--- config.mk ---
export PLATFORM = asap7
export DESIGN_NAME = ob_rsp_ser
export DESIGN_NICKNAME = d
export VERILOG_FILES = /design/src/rtl/ob_pkg.sv /design/src/rtl/ob_rsp_ser.sv
export SDC_FILE = /design/constraint.sdc
export NUM_CORES = 1
export LEC_CHECK = 0
export BUFFER_PORTS_ARGS = -buffer_cell BUFx2_ASAP7_75t_R
export CORE_ASPECT_RATIO = 0.6
export CORE_UTILIZATION = 55
export CORNER = BC
export CTS_CLUSTER_DIAMETER = 50
export CTS_CLUSTER_SIZE = 8
export DETAILED_ROUTE_END_ITERATION = 12
export GPL_TIMING_DRIVEN = 0
export PLACE_DENSITY = 0.81
export SYNTH_ARGS = -nofsm -noshare
export SYNTH_HDL_FRONTEND = slang
export SYNTH_SLANG_ARGS = --single-unit
--- constraint.sdc ---
# times in ps, capacitances in fF
create_clock -name clk -period 679 [get_ports clk]
set_input_delay 33.95 -clock clk [delete_from_list [all_inputs] [get_ports clk]]
set_output_delay 33.95 -clock clk [all_outputs]
set_load 0.5 [all_outputs]
--- src/rtl/ob_pkg.sv ---
// ob_pkg: shared types and constants for the order book block.
// The definitions below serve the response serialiser (ob_rsp_ser):
//   rsp_t               - response word produced by ob
//   rsp_ser_state_t     - frame FSM state encoding
//   RSP_SER_SYNC_BYTE   - first byte of every egress frame
//   rsp_ser_len()       - payload byte count for a word of a given width
//   rsp_ser_frame_cnt_t - completed-frame counter type
package ob_pkg;

    typedef struct packed {
        logic [3:0]  kind;
        logic [15:0] order_id;
        logic [15:0] qty;
    } rsp_t;

    typedef enum logic [2:0] {
        RSP_SER_IDLE = 3'd0,
        RSP_SER_SYNC = 3'd1,
        RSP_SER_LEN  = 3'd2,
        RSP_SER_BODY = 3'd3,
        RSP_SER_CSUM = 3'd4
    } rsp_ser_state_t;

    localparam logic [7:0] RSP_SER_SYNC_BYTE = 8'hA5;

    typedef logic [31:0] rsp_ser_frame_cnt_t;

    // Number of whole bytes needed to carry a word of the given width.
    function automatic int rsp_ser_len(input int width);
        return (width + 7) / 8;
    endfunction

endpackage

--- src/rtl/ob_rsp_ser.sv ---
// ob_rsp_ser: egress transmitter for ob responses.
// Takes one response word per rsp_vld/rsp_accept handshake and emits it on a
// byte-wide link as a frame: SYNC_BYTE, LEN, payload (MSB first), CSUM,
// where CSUM is the XOR of LEN and all payload bytes.
// Ports:
//   clk, rst        - clock, synchronous active-high reset
//   rsp_vld, rsp    - response word from ob (held until accepted)
//   rsp_accept      - response consumed this cycle (combinational)
//   tx_vld/tx_data  - byte stream, transferred when tx_vld & tx_accept
//   tx_sop, tx_eop  - marks the sync byte / the checksum byte
//   tx_accept       - downstream ready
//   tx_busy_r       - a frame is in progress
//   tx_frame_cnt_r  - completed frames (wraps)
module ob_rsp_ser
    import ob_pkg::*;
#(
    parameter int         RSP_W     = $bits(rsp_t),
    parameter logic [7:0] SYNC_BYTE = RSP_SER_SYNC_BYTE
) (
    input  logic                     clk,
    input  logic                     rst,
    input  logic                     rsp_vld,
    input  logic [RSP_W-1:0]         rsp,
    output logic                     rsp_accept,
    output logic                     tx_vld,
    output logic [7:0]               tx_data,
    output logic                     tx_sop,
    output logic                     tx_eop,
    input  logic                     tx_accept,
    output logic                     tx_busy_r,
    output rsp_ser_frame_cnt_t       tx_frame_cnt_r
);

    localparam int         N        = rsp_ser_len(RSP_W);
    localparam int         PW       = 8 * N;
    localparam int         CW       = $clog2(N + 1);
    localparam logic [7:0] LEN_BYTE = 8'(N);

    localparam logic [2:0] ST_IDLE = RSP_SER_IDLE;
    localparam logic [2:0] ST_SYNC = RSP_SER_SYNC;
    localparam logic [2:0] ST_LEN  = RSP_SER_LEN;
    localparam logic [2:0] ST_BODY = RSP_SER_BODY;
    localparam logic [2:0] ST_CSUM = RSP_SER_CSUM;

    // The LEN byte is only 8 bits wide, so longer payloads cannot be framed.
    if (N > 255) begin : g_len_check
        $error("ob_rsp_ser: RSP_W gives more than 255 payload bytes");
    end

    logic [2:0]    state, state_n;
    logic [PW-1:0] payload, payload_n;
    logic [7:0]    csum, csum_n;
    logic [CW-1:0] cnt, cnt_n;
    logic [7:0]    data_n;
    logic          capture;
    logic          frame_done;

    // A new word can enter when idle, or on the very cycle the checksum
    // byte leaves, which lets frames run back to back without a bubble.
    assign rsp_accept = (state == ST_IDLE) | ((state == ST_CSUM) & tx_accept);
    assign capture    = rsp_vld & rsp_accept;

    // Next-state logic. The payload register always holds the next body byte
    // in its top 8 bits, so the body is sent by shifting left once per byte.
    always_comb begin
        state_n    = state;
        payload_n  = payload;
        csum_n     = csum;
        cnt_n      = cnt;
        frame_done = 1'b0;
        case (state)
            ST_SYNC: begin
                if (tx_accept) begin
                    state_n = ST_LEN;
                    csum_n  = LEN_BYTE;
                end
            end
            ST_LEN: begin
                if (tx_accept) begin
                    state_n = ST_BODY;
                    cnt_n   = '0;
                end
            end
            ST_BODY: begin
                if (tx_accept) begin
                    csum_n    = csum ^ payload[PW-1 -: 8];
                    payload_n = payload << 8;
                    cnt_n     = cnt + CW'(1);
                    if (cnt == CW'(N - 1)) begin
                        state_n = ST_CSUM;
                    end
                end
            end
            ST_CSUM: begin
                if (tx_accept) begin
                    frame_done = 1'b1;
                    state_n    = ST_IDLE;
                end
            end
            default: state_n = ST_IDLE;
        endcase

        // Capture overrides the above; it can only happen from IDLE or at
        // the CSUM hand-off, where the old frame is already finished.
        if (capture) begin
            state_n   = ST_SYNC;
            payload_n = PW'(rsp);
            csum_n    = '0;
        end
    end

    // Output byte for the state being entered. Computing it from the next
    // state lets the link outputs be plain registers, and they stay stable
    // while the downstream stalls because nothing advances without tx_accept.
    always_comb begin
        data_n = 8'h00;
        case (state_n)
            ST_SYNC: data_n = SYNC_BYTE;
            ST_LEN:  data_n = LEN_BYTE;
            ST_BODY: data_n = payload_n[PW-1 -: 8];
            ST_CSUM: data_n = csum_n;
            default: data_n = 8'h00;
        endcase
    end

    always_ff @(posedge clk) begin
        if (rst) begin
            state          <= ST_IDLE;
            payload        <= '0;
            csum           <= '0;
            cnt            <= '0;
            tx_vld         <= 1'b0;
            tx_data        <= 8'h00;
            tx_sop         <= 1'b0;
            tx_eop         <= 1'b0;
            tx_busy_r      <= 1'b0;
            tx_frame_cnt_r <= '0;
        end else begin
            state     <= state_n;
            payload   <= payload_n;
            csum      <= csum_n;
            cnt       <= cnt_n;
            tx_vld    <= (state_n != ST_IDLE);
            tx_data   <= data_n;
            tx_sop    <= (state_n == ST_SYNC);
            tx_eop    <= (state_n == ST_CSUM);
            tx_busy_r <= (state_n != ST_IDLE);
            if (frame_done) begin
                tx_frame_cnt_r <= tx_frame_cnt_r + 32'd1;
            end
        end
    end

endmodule

==> summary by stage, run 1 <==
Run status
The flow ran to the end, and the final reports show no timing, DRC or antenna violations.

Worst setup path
The nature of the critical path endpoint is a primary output. The depth of the worst register-to-register path is 7. For this design, the slowest cell found on the critical path is OA211x2_ASAP7_75t_R. The worst path buffer plus inverter count is 4. The register-to-register path setup slack is 445 ps. The cell class contributing the biggest share of worst-path delay is buffers and inverters. In this design, the stage delay of the slowest critical-path cell is 37 ps.

The worst register-to-register path ends at tx_frame_cnt_r[31]. The required time at the endpoint of the critical path is 645 ps. Data arrives at the worst endpoint at between 200 and 250 ps. In this run the critical register-to-register path is launched from tx_frame_cnt_r[1]. Counting stages on the worst path, the most repeated cell is BUFx2_ASAP7_75t_R. Of all nets on the critical path, the largest fanout is 10. The kind of start point of the critical path is a flop. The critical path is of the flop to primary output type. Traced cell by cell, the critical path runs through BUFx3, OA211x2, BUFx2, BUFx2, BUFx2.

Final layout
In the final layout, the share of cells above drive strength 1 is 0.3614. From synthesis to final layout, the design area changed by 15.25%. The number of diodes is 0. Once layout is complete, the cells apart from fillers number 753. Once layout is complete, the utilization of the core stands at 0.6540. After the last flow step, the layout net total stands at 724.

Route
After detailed routing, the wire length on M2 is 616 µm. The antenna violation net count after detailed routing is 0. The first-pass iteration count of the detailed router is 4. The amount of wire on M4 after detailed routing is 207 µm. The total wirelength of the detailed-routed design is between 1.5 and 2 mm. The detailed router placed 5597 vias in this run. The M3 layer wire length in the routed design is ~630 µm. The average routed wire per standard cell is 2.012 µm. The residual DRC count is 0. The number of design-rule violations left by the first detailed-router iteration is ~130. The number of vias per cell is 7.433.

Synth
The main combinational cell family by area after synthesis is simple AND/OR/NAND/NOR gates. The share of synthesized area occupied by flip-flops and latches is 0.3873. The number of nets handed over by synthesis was 619. In this run the mean area of a mapped cell was 0.1248 µm². The fraction of the mapped netlist area in compound gates came to 0.2130. Of the total synthesized cell area, the portion taken by full adders, half adders and majority gates is 0.

The synthesized instance count is 579. The count of cell types in the netlist is 35. The number of storage elements in the synthesis netlist is 96. In this run the cell area of the synthesized design comes to 72.27 µm².

Of the total synthesized cell area, the portion taken by XOR and XNOR cells is 0.02905. Of the total synthesized cell area, the portion taken by AND, OR, NAND and NOR gates is 0.2780. For this run, the number of Yosys warnings is 1.

CTS
The setup fix buffers added after clock tree synthesis is 0. The TritonCTS buffer count is 9. The number of H-tree levels is 3. Counting every sink on the clock net gives 96. The maximum count of clock buffers along a single path is 2.

The tree is rooted in a BUFx4_ASAP7_75t_R. The clock-pin transition on the worst setup and hold timing paths is 23 ps. The source-to-sink clock delay at the later pin of the worst-skew pair is 50 ps. The number of hold buffers added after cts is 11. TritonCTS built the clock tree. Once the clock tree was built, the resizer swapped 0 gates to a different size.

Pwr
In this run the power density over the cells is 5588 mW/mm². The worst-case IR drop observed on VDD is 2.081 mV. The leakage power is ~54 nW.

GRT
The first global-routing pass estimated roughly 2.4 mm of wire. The M4 global-route usage is 0.03389. Entering global routing, the biggest net connects 18 pins. The M2 routing resource usage after global routing is 0.2647. The global routing usage summed across all routing layers is 0.1005. In the global route stage, M3 resource usage came out at 0.1663. The global-route congestion overflow total is 0. The via count of the first global-routing pass came to roughly 5000.

The busiest layer in global routing is M2.

Place
Including well taps, the total number of placed cells is 725. The placer congestion estimate is around 0.58. The count of buffers from port buffering is 82. The total half-perimeter wirelength after legalization and detailed placement is 1.172 mm. OpenSTA, run right after detailed placement, puts the worst setup slack at roughly 440 ps.

STA
Setup repair after global routing left no endpoint under its margin. The share of the clock period used by the worst path after layout is 0.3710. The number of pins exceeding their max-slew limit in the final report is 0.

The smallest clock period supported by the final layout is computed as roughly 250 ps. Headroom to the max-slew limit came out at 0.8318. At the pin with the least slew margin, the transition time is between 50 and 60 ps. Across the routed clock network, the largest skew measured is 3.509 ps.

The final count of hold timing violations was 0. The final setup violation count is 0. Based on the critical path, the design can be clocked at up to 3970 MHz. Setup slack on the critical path of the routed design comes to 427.1 ps. In the final timing run, aggregate negative setup slack is 0 ps.

Die
The initial core utilization is 0.5674. The floorplan step set the die height to about 11 µm. The total number of placement rows is 32. The core area is 127.4 µm². The floorplan step defined a die boundary enclosing 182.7 µm².

The die is 16.80 µm wide. The top-level I/O count is 85.

Hold path
The hold path startpoint is rsp[11]. The min-delay analysis places its worst path in the category input pin to flop. The worst hold path terminates at payload[11]. The worst hold path passes through 2 cells.

Run
Across the run, the number of max-cap violations was 0.
==> worst max-delay path by stage <==
stage | startpoint | endpoint | slack (ps) | cells past startpoint
6_report | state[1] | rsp_accept | 427 | 5
5_1_grt | state[1] | rsp_accept | 421 | 5
2_1_floorplan | tx_frame_cnt_r[1] | tx_frame_cnt_r[31] | 457 | 7
3_3_place_gp | tx_frame_cnt_r[1] | tx_frame_cnt_r[31] | 445 | 7
4_1_cts | state[1] | rsp_accept | 427 | 5
3_5_place_dp | tx_frame_cnt_r[1] | tx_frame_cnt_r[31] | 445 | 7
==> through the flow <==
stage,instance area (µm²),power (mW),hold slack [ps]
after floorplan,72.27,0.2982,38.69
after global placement,80.12,0.3127,43.85
after detailed placement,80.12,0.3137,44.77
after CTS,83.22,0.4657,1.077
after global routing,83.30,0.4761,0.4983
final,83.30,0.4655,2.556
==> power breakdown <==
part / internal [mW] / switching, mW
logic: 0.0359 / 0.0411
registers: 0.225 / 0.00529
clock network: 0.0770 / 0.0810
==> cell usage in the layout (no fill, tap or decap), drive strengths merged <==
cell,netlist,layout
BUF,42,147
DFFHQN,96,96
INV,76,81
NAND2,54,54
AND3,49,49
OR3,41,41
OA211,26,26
AO21,26,26
OA21,25,25
AOI21,21,21
AND2,18,18
NOR2,14,14
OAI21,14,14
OR4,13,13
XNOR2,13,13
OR5,12,12
OR2,8,8
AOI22,5,5
AND4,4,4
AND5,3,3
AO221,3,3
OAI22,3,3
AO31,3,3
AO32,3,3
NOR3,2,2
OA31,2,2
AOI211,2,2
NAND3,1,1
==> kinds of logic (layout without fill, tap and decap cells) <==
group,count (synthesis),count (layout)
buffers and inverters,118,228
DFF,96,96
and+or+nand+nor,219,219
xor gates and xnor gates,13,13
AOI/OAI and AO/OA,133,133
==> layout make-up <==
type,count,area [µm²]
Fill cell,671,44.08
Multi-Input combinational cell,365,37.59
Sequential cell,96,27.99
Timing Repair Buffer,94,6.853
Buffer,42,3.368
Inverter,76,3.324
Tap cell,64,1.866
Clock buffer,11,1.793
Clock inverter,5,0.5103
==> sequential cells by signal (all words and copies together), names as in the netlist <==
name,flops
payload,40
tx_frame_cnt_r,32
csum,8
tx_data,8
cnt,3
state,2
tx_busy_r,1
tx_eop,1
tx_sop,1
==> metal layers <==
layer / share of wire / vias up
M1: - / 2188
M2: 0.41 / 2928
M3: 0.42 / 414
M4: 0.14 / 65
M5: 0.038 / 2
M6: 0.00066 / 0
M7: 0 / -
==> synthesized netlist by cell type <==
cell                  number  area [µm²]
AOI211x1_ASAP7_75t_R       2      0.3499
AOI21x1_ASAP7_75t_R       21       2.449
NOR2x1_ASAP7_75t_R        14       1.225
BUFx2_ASAP7_75t_R         37       2.697
NAND2x1_ASAP7_75t_R       54       4.724
OR4x1_ASAP7_75t_R         12       1.225
XNOR2x2_ASAP7_75t_R       12       1.925
NOR3x1_ASAP7_75t_R         2      0.3208
DFFHQNx1_ASAP7_75t_R      96       27.99
OA21x2_ASAP7_75t_R        25       2.552
AO32x1_ASAP7_75t_R         3      0.3499
XNOR2x1_ASAP7_75t_R        1      0.1750
AND3x1_ASAP7_75t_R        48       4.199
AO21x1_ASAP7_75t_R        25       2.187
OR3x1_ASAP7_75t_R         41       3.587
OAI21x1_ASAP7_75t_R       14       1.633
AND3x2_ASAP7_75t_R         1      0.1021
BUFx12f_ASAP7_75t_R        1      0.2624
AOI22x1_ASAP7_75t_R        5      0.7290
OR2x2_ASAP7_75t_R          8      0.6998
AO21x2_ASAP7_75t_R         1      0.1021
OR5x1_ASAP7_75t_R         12       1.400
AO221x1_ASAP7_75t_R        3      0.4374
BUFx6f_ASAP7_75t_R         1      0.1458
OA211x2_ASAP7_75t_R       26       3.033
AND4x1_ASAP7_75t_R         4      0.4082
AND5x1_ASAP7_75t_R         3      0.3499
AND2x2_ASAP7_75t_R        18       1.575
OAI22x1_ASAP7_75t_R        3      0.4374
BUFx3_ASAP7_75t_R          3      0.2624
OA31x2_ASAP7_75t_R         2      0.4374
AO31x2_ASAP7_75t_R         3      0.6998
NAND3x1_ASAP7_75t_R        1      0.1604
OR4x2_ASAP7_75t_R          1      0.1166
INVx1_ASAP7_75t_R         76       3.324
(Power assumes the default switching activity.)
==> run 2: changes to the inputs <==
==> constraint.sdc (replaced) <==
# times in ps, capacitances in fF
create_clock -name clk -period 260 [get_ports clk]
set_input_delay 13 -clock clk [delete_from_list [all_inputs] [get_ports clk]]
set_output_delay 13 -clock clk [all_outputs]
set_load 0.5 [all_outputs]
==> run 2 against run 1 <==
Against the previous run: die area unchanged; global-route usage up 0.68 points; first-iteration DRC count up 11%; wire length up 6.8%; utilization up 3.7 points; non-clock buffer count up 65; register-to-register slack worse by 420 ps; final area up 5.7%; sequential power rose to 2.6 times the previous value; largest power group unchanged.
==> summary by stage, run 2 (synthesis gave the netlist of run 1 again) <==
Die
The initial core utilization is 0.5674 (unchanged). The chip height was 10.88 µm (unchanged). The floorplan die width was 16.80 µm (unchanged). The total number of placement rows was 32 (unchanged). The core area was 127.4 µm² (unchanged). The die area was 182.7 µm² (unchanged).

The top-level I/O count came to 85 (unchanged).

Route
The residual DRC count is 0 (unchanged). The antenna violation net count after detailed routing is 0 (unchanged). The total wirelength of the detailed-routed design was 1.618 mm (+6.8%). The number of design-rule violations left by the first detailed-router iteration is 147 (+11%). The total number of vias is 5963 (+6.5%).

The average routed wire per standard cell is 1.978 µm (-1.7%). The first-pass iteration count of the detailed router is 4 (unchanged). The number of vias per cell is 7.290 (-1.9%).

CTS
The source-to-sink clock delay at the later pin of the worst-skew pair is 50 ps (about the same). The setup fix buffers added after clock tree synthesis is 0 (unchanged). The number of H-tree levels was 3 (unchanged). The number of sinks on the clock net is 96 (unchanged).

The TritonCTS buffer count came to 9 (unchanged). The root buffer cell is BUFx4_ASAP7_75t_R. TritonCTS built the clock tree. The maximum count of clock buffers along a single path is 2 (unchanged). The clock-pin transition on the worst setup and hold timing paths is 24 ps (about the same).

Pwr
The maximum resistive drop on vdd came to 5.444 mV (+160%). The power per unit of standard cell area is 14090 mW/mm² (+150%). The leakage power was 56.62 nW (+5.6%).

Final layout
The area of combinational cells with multiple inputs was 37.59 µm² (unchanged). The most frequent standard cell in the layout excluding fill and tap cells is BUFx2_ASAP7_75t_R. The fraction of final layout cells sized beyond drive strength 1 was 0.4164 (+0.05505).

The number of diodes was 0 (unchanged). The largest registers in the layout are payload: 40 flops, tx_frame_cnt_r: 32 flops. The final core area utilization is 0.6912 (+0.03720). The most flop-heavy register is payload. In the layout the commonest cells are BUFx2_ASAP7_75t_R (196), DFFHQNx1_ASAP7_75t_R (96), INVx1_ASAP7_75t_R (76).

Compared with the post-synthesis result, the final layout area differs by 21.81%. The final net count came to 789 (+9.0%). The flip-flop count of the largest register, all copies and words added is 40 (unchanged). The count of filler cells inserted in the layout is 643 (-4.2%). The area occupied by registers is 27.99 µm² (unchanged).

GRT
The via count of the first global-routing pass was 5468 (+7.4%). The global-route wire length before repair is 2.579 mm (+6.8%). The largest net degree at the start of global routing is 18 (unchanged). The global-route congestion overflow total was 0 (unchanged). The global routing usage summed across all routing layers is 0.1073 (+0.006843).

Worst setup path
STA classifies the critical path startpoint as a flop. The register-to-register path setup slack was 26 ps (-418 ps). The endpoint arrival time on the critical path came to 276 ps (+58 ps). The nature of the critical path endpoint is a flop.

The reg-to-reg endpoint is tx_frame_cnt_r[31]. The most critical setup path has its endpoint at tx_frame_cnt_r[31]. The required time at the endpoint of the critical path came to 302 ps (-343 ps). The most critical setup path has its startpoint at tx_frame_cnt_r[1]. The depth of the worst register-to-register path is 7 (unchanged).

The type of the worst setup path is flop to flop. The maximum fanout along the worst path is 10 (unchanged). The launch instance of the worst register-to-register path is tx_frame_cnt_r[1].

STA
The final count of hold timing violations was 0 (unchanged). The number of pins exceeding their max-slew limit in the final report is 0 (unchanged). Based on the critical path, the design can be clocked at up to roughly 4300 MHz.

The share of the clock period used by the worst path after layout is 0.8983. Subtracting the final worst setup slack from the clock period gives 233.6 ps. Setup repair after global routing left no endpoint under its margin.

The final worst hold slack is 0.9438 ps (-1.612 ps). The total negative slack for setup checks is 0 ps (unchanged). The actual slew at the worst max-slew pin is 54.57 ps (+0.7561 ps). The clock skew after layout was 3.932 ps (+0.4234 ps). The final setup violation count is 0 (unchanged). The remaining max-slew budget at the tightest pin is 0.8295 (-0.002363).

Hold path
The kind of path behind the tightest hold check is input pin to flop. The hold path startpoint is rsp[3].

Place
The placer congestion estimate is 0.5824 (unchanged). The total half-perimeter wirelength after legalization and detailed placement was 1.172 mm (unchanged). The count of buffers from port buffering is 82 (unchanged).

Run
The number of max-cap violations is 0 (unchanged).

Run status
The flow ran to the end, and the final reports show no timing, DRC or antenna violations.
[run 2: through the flow]
stage	std cells	setup slack [ps]	cell area, µm²	total power, mW
after floorplan	579	38.47	72.27	0.7787
after global placement	725	26.38	80.12	0.8166
after detailed placement	725	25.63	80.12	0.8193
after CTS	818	26.91	88.03	1.238
after global routing	818	21.13	88.03	1.267
final	818	26.43	88.03	1.240
[run 2: worst max-delay path: stages, from the launching register on]
cell and delay, ps:
DFFHQNx1_ASAP7_75t_R 49, OR4x1_ASAP7_75t_R 37, OR4x2_ASAP7_75t_R 42, OR4x1_ASAP7_75t_R 32
BUFx6f_ASAP7_75t_R 18, BUFx12f_ASAP7_75t_R 16, OAI21x1_ASAP7_75t_R 9, AND3x2_ASAP7_75t_R 20
[run 2: where the power goes]
part / leakage, nW / switching (mW) / internal [mW] / total (mW)
registers: 15.7 / 0.0140 / 0.588 / 0.602
logic: 38.9 / 0.114 / 0.110 / 0.225
clock network: 2.01 / 0.212 / 0.201 / 0.413
total: 56.6 / 0.340 / 0.900 / 1.24
[run 2: area by class of cell]
cell class / count / share of cell area
multi-input cells: 365 / 0.4270
flip-flops and latches: 96 / 0.3180
repair buffers: 159 / 0.1317
plain buffers: 42 / 0.03826
inverters: 76 / 0.03776
well taps: 64 / 0.02120
clock buffers: 11 / 0.02037
clock inverters: 5 / 0.005797
[run 2: how the worst min path moves through the flow]
stage                        to  cells after the start  slack (ps)
CTS                  payload[3]                      5        0.05
detailed placement   payload[0]                      3          32
global placement     payload[6]                      3          31
finish               payload[3]                      5         0.9
global route         payload[3]                      5        0.04
floorplan           payload[33]                      2          18
[run 2: layer usage]
metal  wire length, µm  share of wire  track usage
M5                  61          0.038      0.03131
M4                 224           0.14      0.03475
M6                   1        0.00062            0
M3                 701           0.43       0.1870
M7                   0              0            0
M2                 629           0.39       0.2744
[run 2: timing repair]
| action | 4_1_cts | 5_1_grt |
|---|---|---|
| hold buffers | 77 | 0 |
| hold endpoints to repair | 48 | 0 |
| gates resized for setup | 0 | 0 |
==> run 3: changes to the inputs <==
--- a/config.mk
+++ b/config.mk
@@ -6,13 +6,12 @@
 export NUM_CORES = 1
 export LEC_CHECK = 0
 export BUFFER_PORTS_ARGS = -buffer_cell BUFx2_ASAP7_75t_R
-export CORE_ASPECT_RATIO = 0.6
+export CORE_ASPECT_RATIO = 0.5
 export CORE_UTILIZATION = 55
 export CORNER = BC
 export CTS_CLUSTER_DIAMETER = 50
 export CTS_CLUSTER_SIZE = 8
 export DETAILED_ROUTE_END_ITERATION = 12
-export GPL_TIMING_DRIVEN = 0
 export PLACE_DENSITY = 0.81
 export SYNTH_ARGS = -nofsm -noshare
 export SYNTH_HDL_FRONTEND = slang
==> run 3 against run 2 <==
Against the previous run: critical path depth did not move; critical endpoint is now tx_data[0]; clock power fell by 20%; utilization fell by 1.6 points; critical path type unchanged.
==> summary by stage, run 3 (synthesis gave the netlist of run 1 again) <==
Run status
The flow ran to the end, and the final reports show no timing, DRC or antenna violations.

Pwr
The maximum resistive drop on vdd came to 5.124 mV (-5.9%). The leakage power is 54.33 nW (-4.0%). The switching fraction of total power was 0.2729 (-0.001567). The net switching power of the design is 0.3131 mW (-8.0%). The power per unit of standard cell area was 13440 mW/mm² (-4.6%). The part of the power in combinational logic came to 0.185 (+0.004). The sum of internal, switching and leakage power came to 1.147 mW (-7.5%).

The sequential group share of total power is 0.526 (+0.040). The share of total power in the clock network is 0.289 (-0.044). The internal power summed over all cells is 0.8340 mW (-7.3%).

Route
The antenna violation net count after detailed routing is 0 (unchanged). The first-pass iteration count of the detailed router was 4 (unchanged). The number of vias per cell is 7.106 (-2.5%). The total wirelength of the detailed-routed design is 1.415 mm (-13%). The number of design-rule violations left by the first detailed-router iteration came to 168 (+14%). The total number of vias is 5578 (-6.5%). The residual DRC count was 0 (unchanged). The average routed wire per standard cell came to 1.803 µm (-8.9%).

GRT
The global-route wire length before repair is 2.329 mm (-9.7%). The M2 routing resource usage after global routing is 0.2184 (-0.05601). The M4 global-route usage came to 0.03443 (-0.0003182). The global-route congestion overflow total is 0 (unchanged). The via count of the first global-routing pass is 5230 (-4.4%). The global routing stage identified its most utilized layer as M2. The global routing usage summed across all routing layers is 0.09713 (-0.01017).

The largest net degree at the start of global routing is 32 (+14). The routing usage on M3 was 0.1953 (+0.008293).

CTS
The number of sinks on the clock net came to 96 (unchanged). The root buffer cell is BUFx4_ASAP7_75t_R. The maximum count of clock buffers along a single path is 2 (unchanged). The clock tree from TritonCTS is built. The source-to-sink clock delay at the later pin of the worst-skew pair is 50 ps (about the same). The clock-pin transition on the worst setup and hold timing paths was 23 ps (about the same).

The number of H-tree levels is 3 (unchanged). The TritonCTS buffer count is 9 (unchanged). The setup fix buffers added after clock tree synthesis is 0 (unchanged).

Hold path
In this run the worst hold path is classified as input pin to flop. The hold path startpoint is rsp[0]. The depth of the worst hold-timing path is 5 (unchanged).

The path with the worst hold slack has its endpoint at payload[0].

STA
The final count of hold timing violations is 0 (unchanged). The share of the clock period used by the worst path after layout came to 0.9269 (+0.02858). The setup slack after layout is 19.00 ps (-7.432 ps).

The final setup violation count is 0 (unchanged). The total negative slack for setup checks is 0 ps (unchanged). The timing-limited maximum frequency is 4149 MHz (-3.1%). The actual slew at the worst max-slew pin came to 88.39 ps (+33.82 ps). The number of pins exceeding their max-slew limit in the final report is 0 (unchanged). The remaining max-slew budget at the tightest pin is 0.7238 (-0.1057). The shortest period the worst path allows is 241.0 ps (+7.432 ps). The clock skew after layout is 3.790 ps (-0.1425 ps). Setup repair after global routing left no endpoint under its margin.

Place
The count of buffers from port buffering came to 84 (+2.4%). The setup slack at placement is 24.60 ps (-1.039 ps). The placer congestion estimate is 0.5523 (-5.2%). The total half-perimeter wirelength after legalization and detailed placement is 967.6 µm (-17%). The cell area after placement was 78.53 µm² (-2.0%).

Die
The core area is 126.4 µm² (-0.74%). The floorplan die width is 18.21 µm (+8.4%). The initial core utilization was 0.5717 (+0.004255). The top-level I/O count is 85 (unchanged). The total number of placement rows was 29 (-9.4%). The chip height was 10.11 µm (-7.1%). The die area is 184.0 µm² (+0.71%).

Final layout
The final core area utilization came to 0.6752 (-0.01592). The number of diodes is 0 (unchanged). The top cell types in the final layout, fill and taps aside, are BUFx2_ASAP7_75t_R (155), DFFHQNx1_ASAP7_75t_R (96), INVx1_ASAP7_75t_R (76).

The area occupied by registers came to 27.99 µm² (unchanged). The area overhead of the layout relative to synthesis is 18.12%. The library cell used most frequently in the layout, excluding fill and tap cells, is BUFx2_ASAP7_75t_R. The largest registers in the layout are payload: 40 flops, tx_frame_cnt_r: 32 flops. The area of combinational cells with multiple inputs is 37.59 µm² (unchanged). The flip-flop count of the largest register, all copies and words added is 40 (unchanged). The fraction of final layout cells sized beyond drive strength 1 was 0.3948 (-0.02167). The finished layout cell area is 85.37 µm² (-3.0%). The count of filler cells inserted in the layout was 660 (+2.6%). The final net count is 762 (-3.4%). The most flop-heavy register is payload.

Worst setup path
The delay contributed by the slowest stage of the critical path is 48 ps (about the same). On the critical path, the stage with the largest delay is an instance of DFFHQNx1_ASAP7_75t_R. The worst path buffer plus inverter count was 3 (+1).

The required time at the endpoint of the critical path is 298 ps (-4 ps). The register-to-register path setup slack is 19 ps (-7 ps). The nature of the critical path endpoint is a flop.

The depth of the worst register-to-register path is 7 (unchanged). Traced cell by cell, the critical path runs through BUFx3, INVx1, AND4x1, BUFx3, AOI22x1, AO31x2, OAI22x1. The cell type with the highest occurrence count on the critical path is BUFx3_ASAP7_75t_R. In this run the critical register-to-register path is captured at tx_data[0]. The type of the worst setup path is flop to flop. The logic depth of the worst setup path including buffers was 7 (unchanged). The worst register-to-register path begins at state[1]. The endpoint arrival time on the critical path came to 279 ps (+3 ps).

The maximum fanout along the worst path is 27 (+17). STA classifies the critical path startpoint as a flop. In this design, the largest share of critical-path delay is due to buffers and inverters.

Run
The number of max-cap violations is 0 (unchanged).
## run 3: power groups by stage
stage / Combinational, mW / Sequential [mW] / Clock [mW]
CTS: 0.209 / 0.604 / 0.334
global route: 0.220 / 0.605 / 0.347
detailed placement: 0.186 / 0.626 / 0
global placement: 0.185 / 0.626 / 0
finish: 0.212 / 0.604 / 0.331
floorplan: 0.156 / 0.623 / 0
## run 3: per-layer routing
layer	up-vias	wire, µm	part of all wire
M7	-	0	0
M6	0	0	0
M5	0	49	0.035
M4	59	151	0.11
M3	337	671	0.47
M2	2918	543	0.38
M1	2264	-	-
## run 3: what timing repair did
action                                  CTS  global route
endpoints found under the setup margin    0             0
hold buffers                             70             0
resized for setup                         0             0
endpoints found under the hold margin    40             0
## run 3: final cells by class
cell class                 count  share of cell area
clock buffer                  13             0.01708
clock inverter                 3            0.003245
inverter                      76             0.03894
multi-input combinational    365              0.4403
sequential                    96              0.3279
tap                           58             0.01981
timing repair buffer         174              0.1527
## run 3: how the worst max path moves through the flow
| stage | start | to | slack [ps] |
|---|---|---|---|
| 2_1_floorplan | tx_frame_cnt_r[1] | tx_frame_cnt_r[31] | 38 |
| 3_3_place_gp | tx_frame_cnt_r[1] | tx_frame_cnt_r[31] | 28 |
| 3_5_place_dp | state[1] | tx_data[2] | 25 |
| 4_1_cts | state[1] | tx_data[0] | 26 |
| 5_1_grt | state[1] | tx_data[0] | 15 |
| 6_report | state[1] | tx_data[0] | 19 |
## run 3: metrics by stage
stage,std cells,hold WS [ps]
floorplan,579,17.74
global placement,699,31.14
detailed placement,699,31.45
CTS,785,0.1100
global route,785,0.08357
finish,785,1.554
## run 3: worst register-to-register path, stage by stage, from the launching register on
cell                  delay, ps
DFFHQNx1_ASAP7_75t_R         48
BUFx3_ASAP7_75t_R            28
INVx1_ASAP7_75t_R            26
AND4x1_ASAP7_75t_R           37
BUFx3_ASAP7_75t_R            35
AOI22x1_ASAP7_75t_R          30
AO31x2_ASAP7_75t_R           17
OAI22x1_ASAP7_75t_R          10
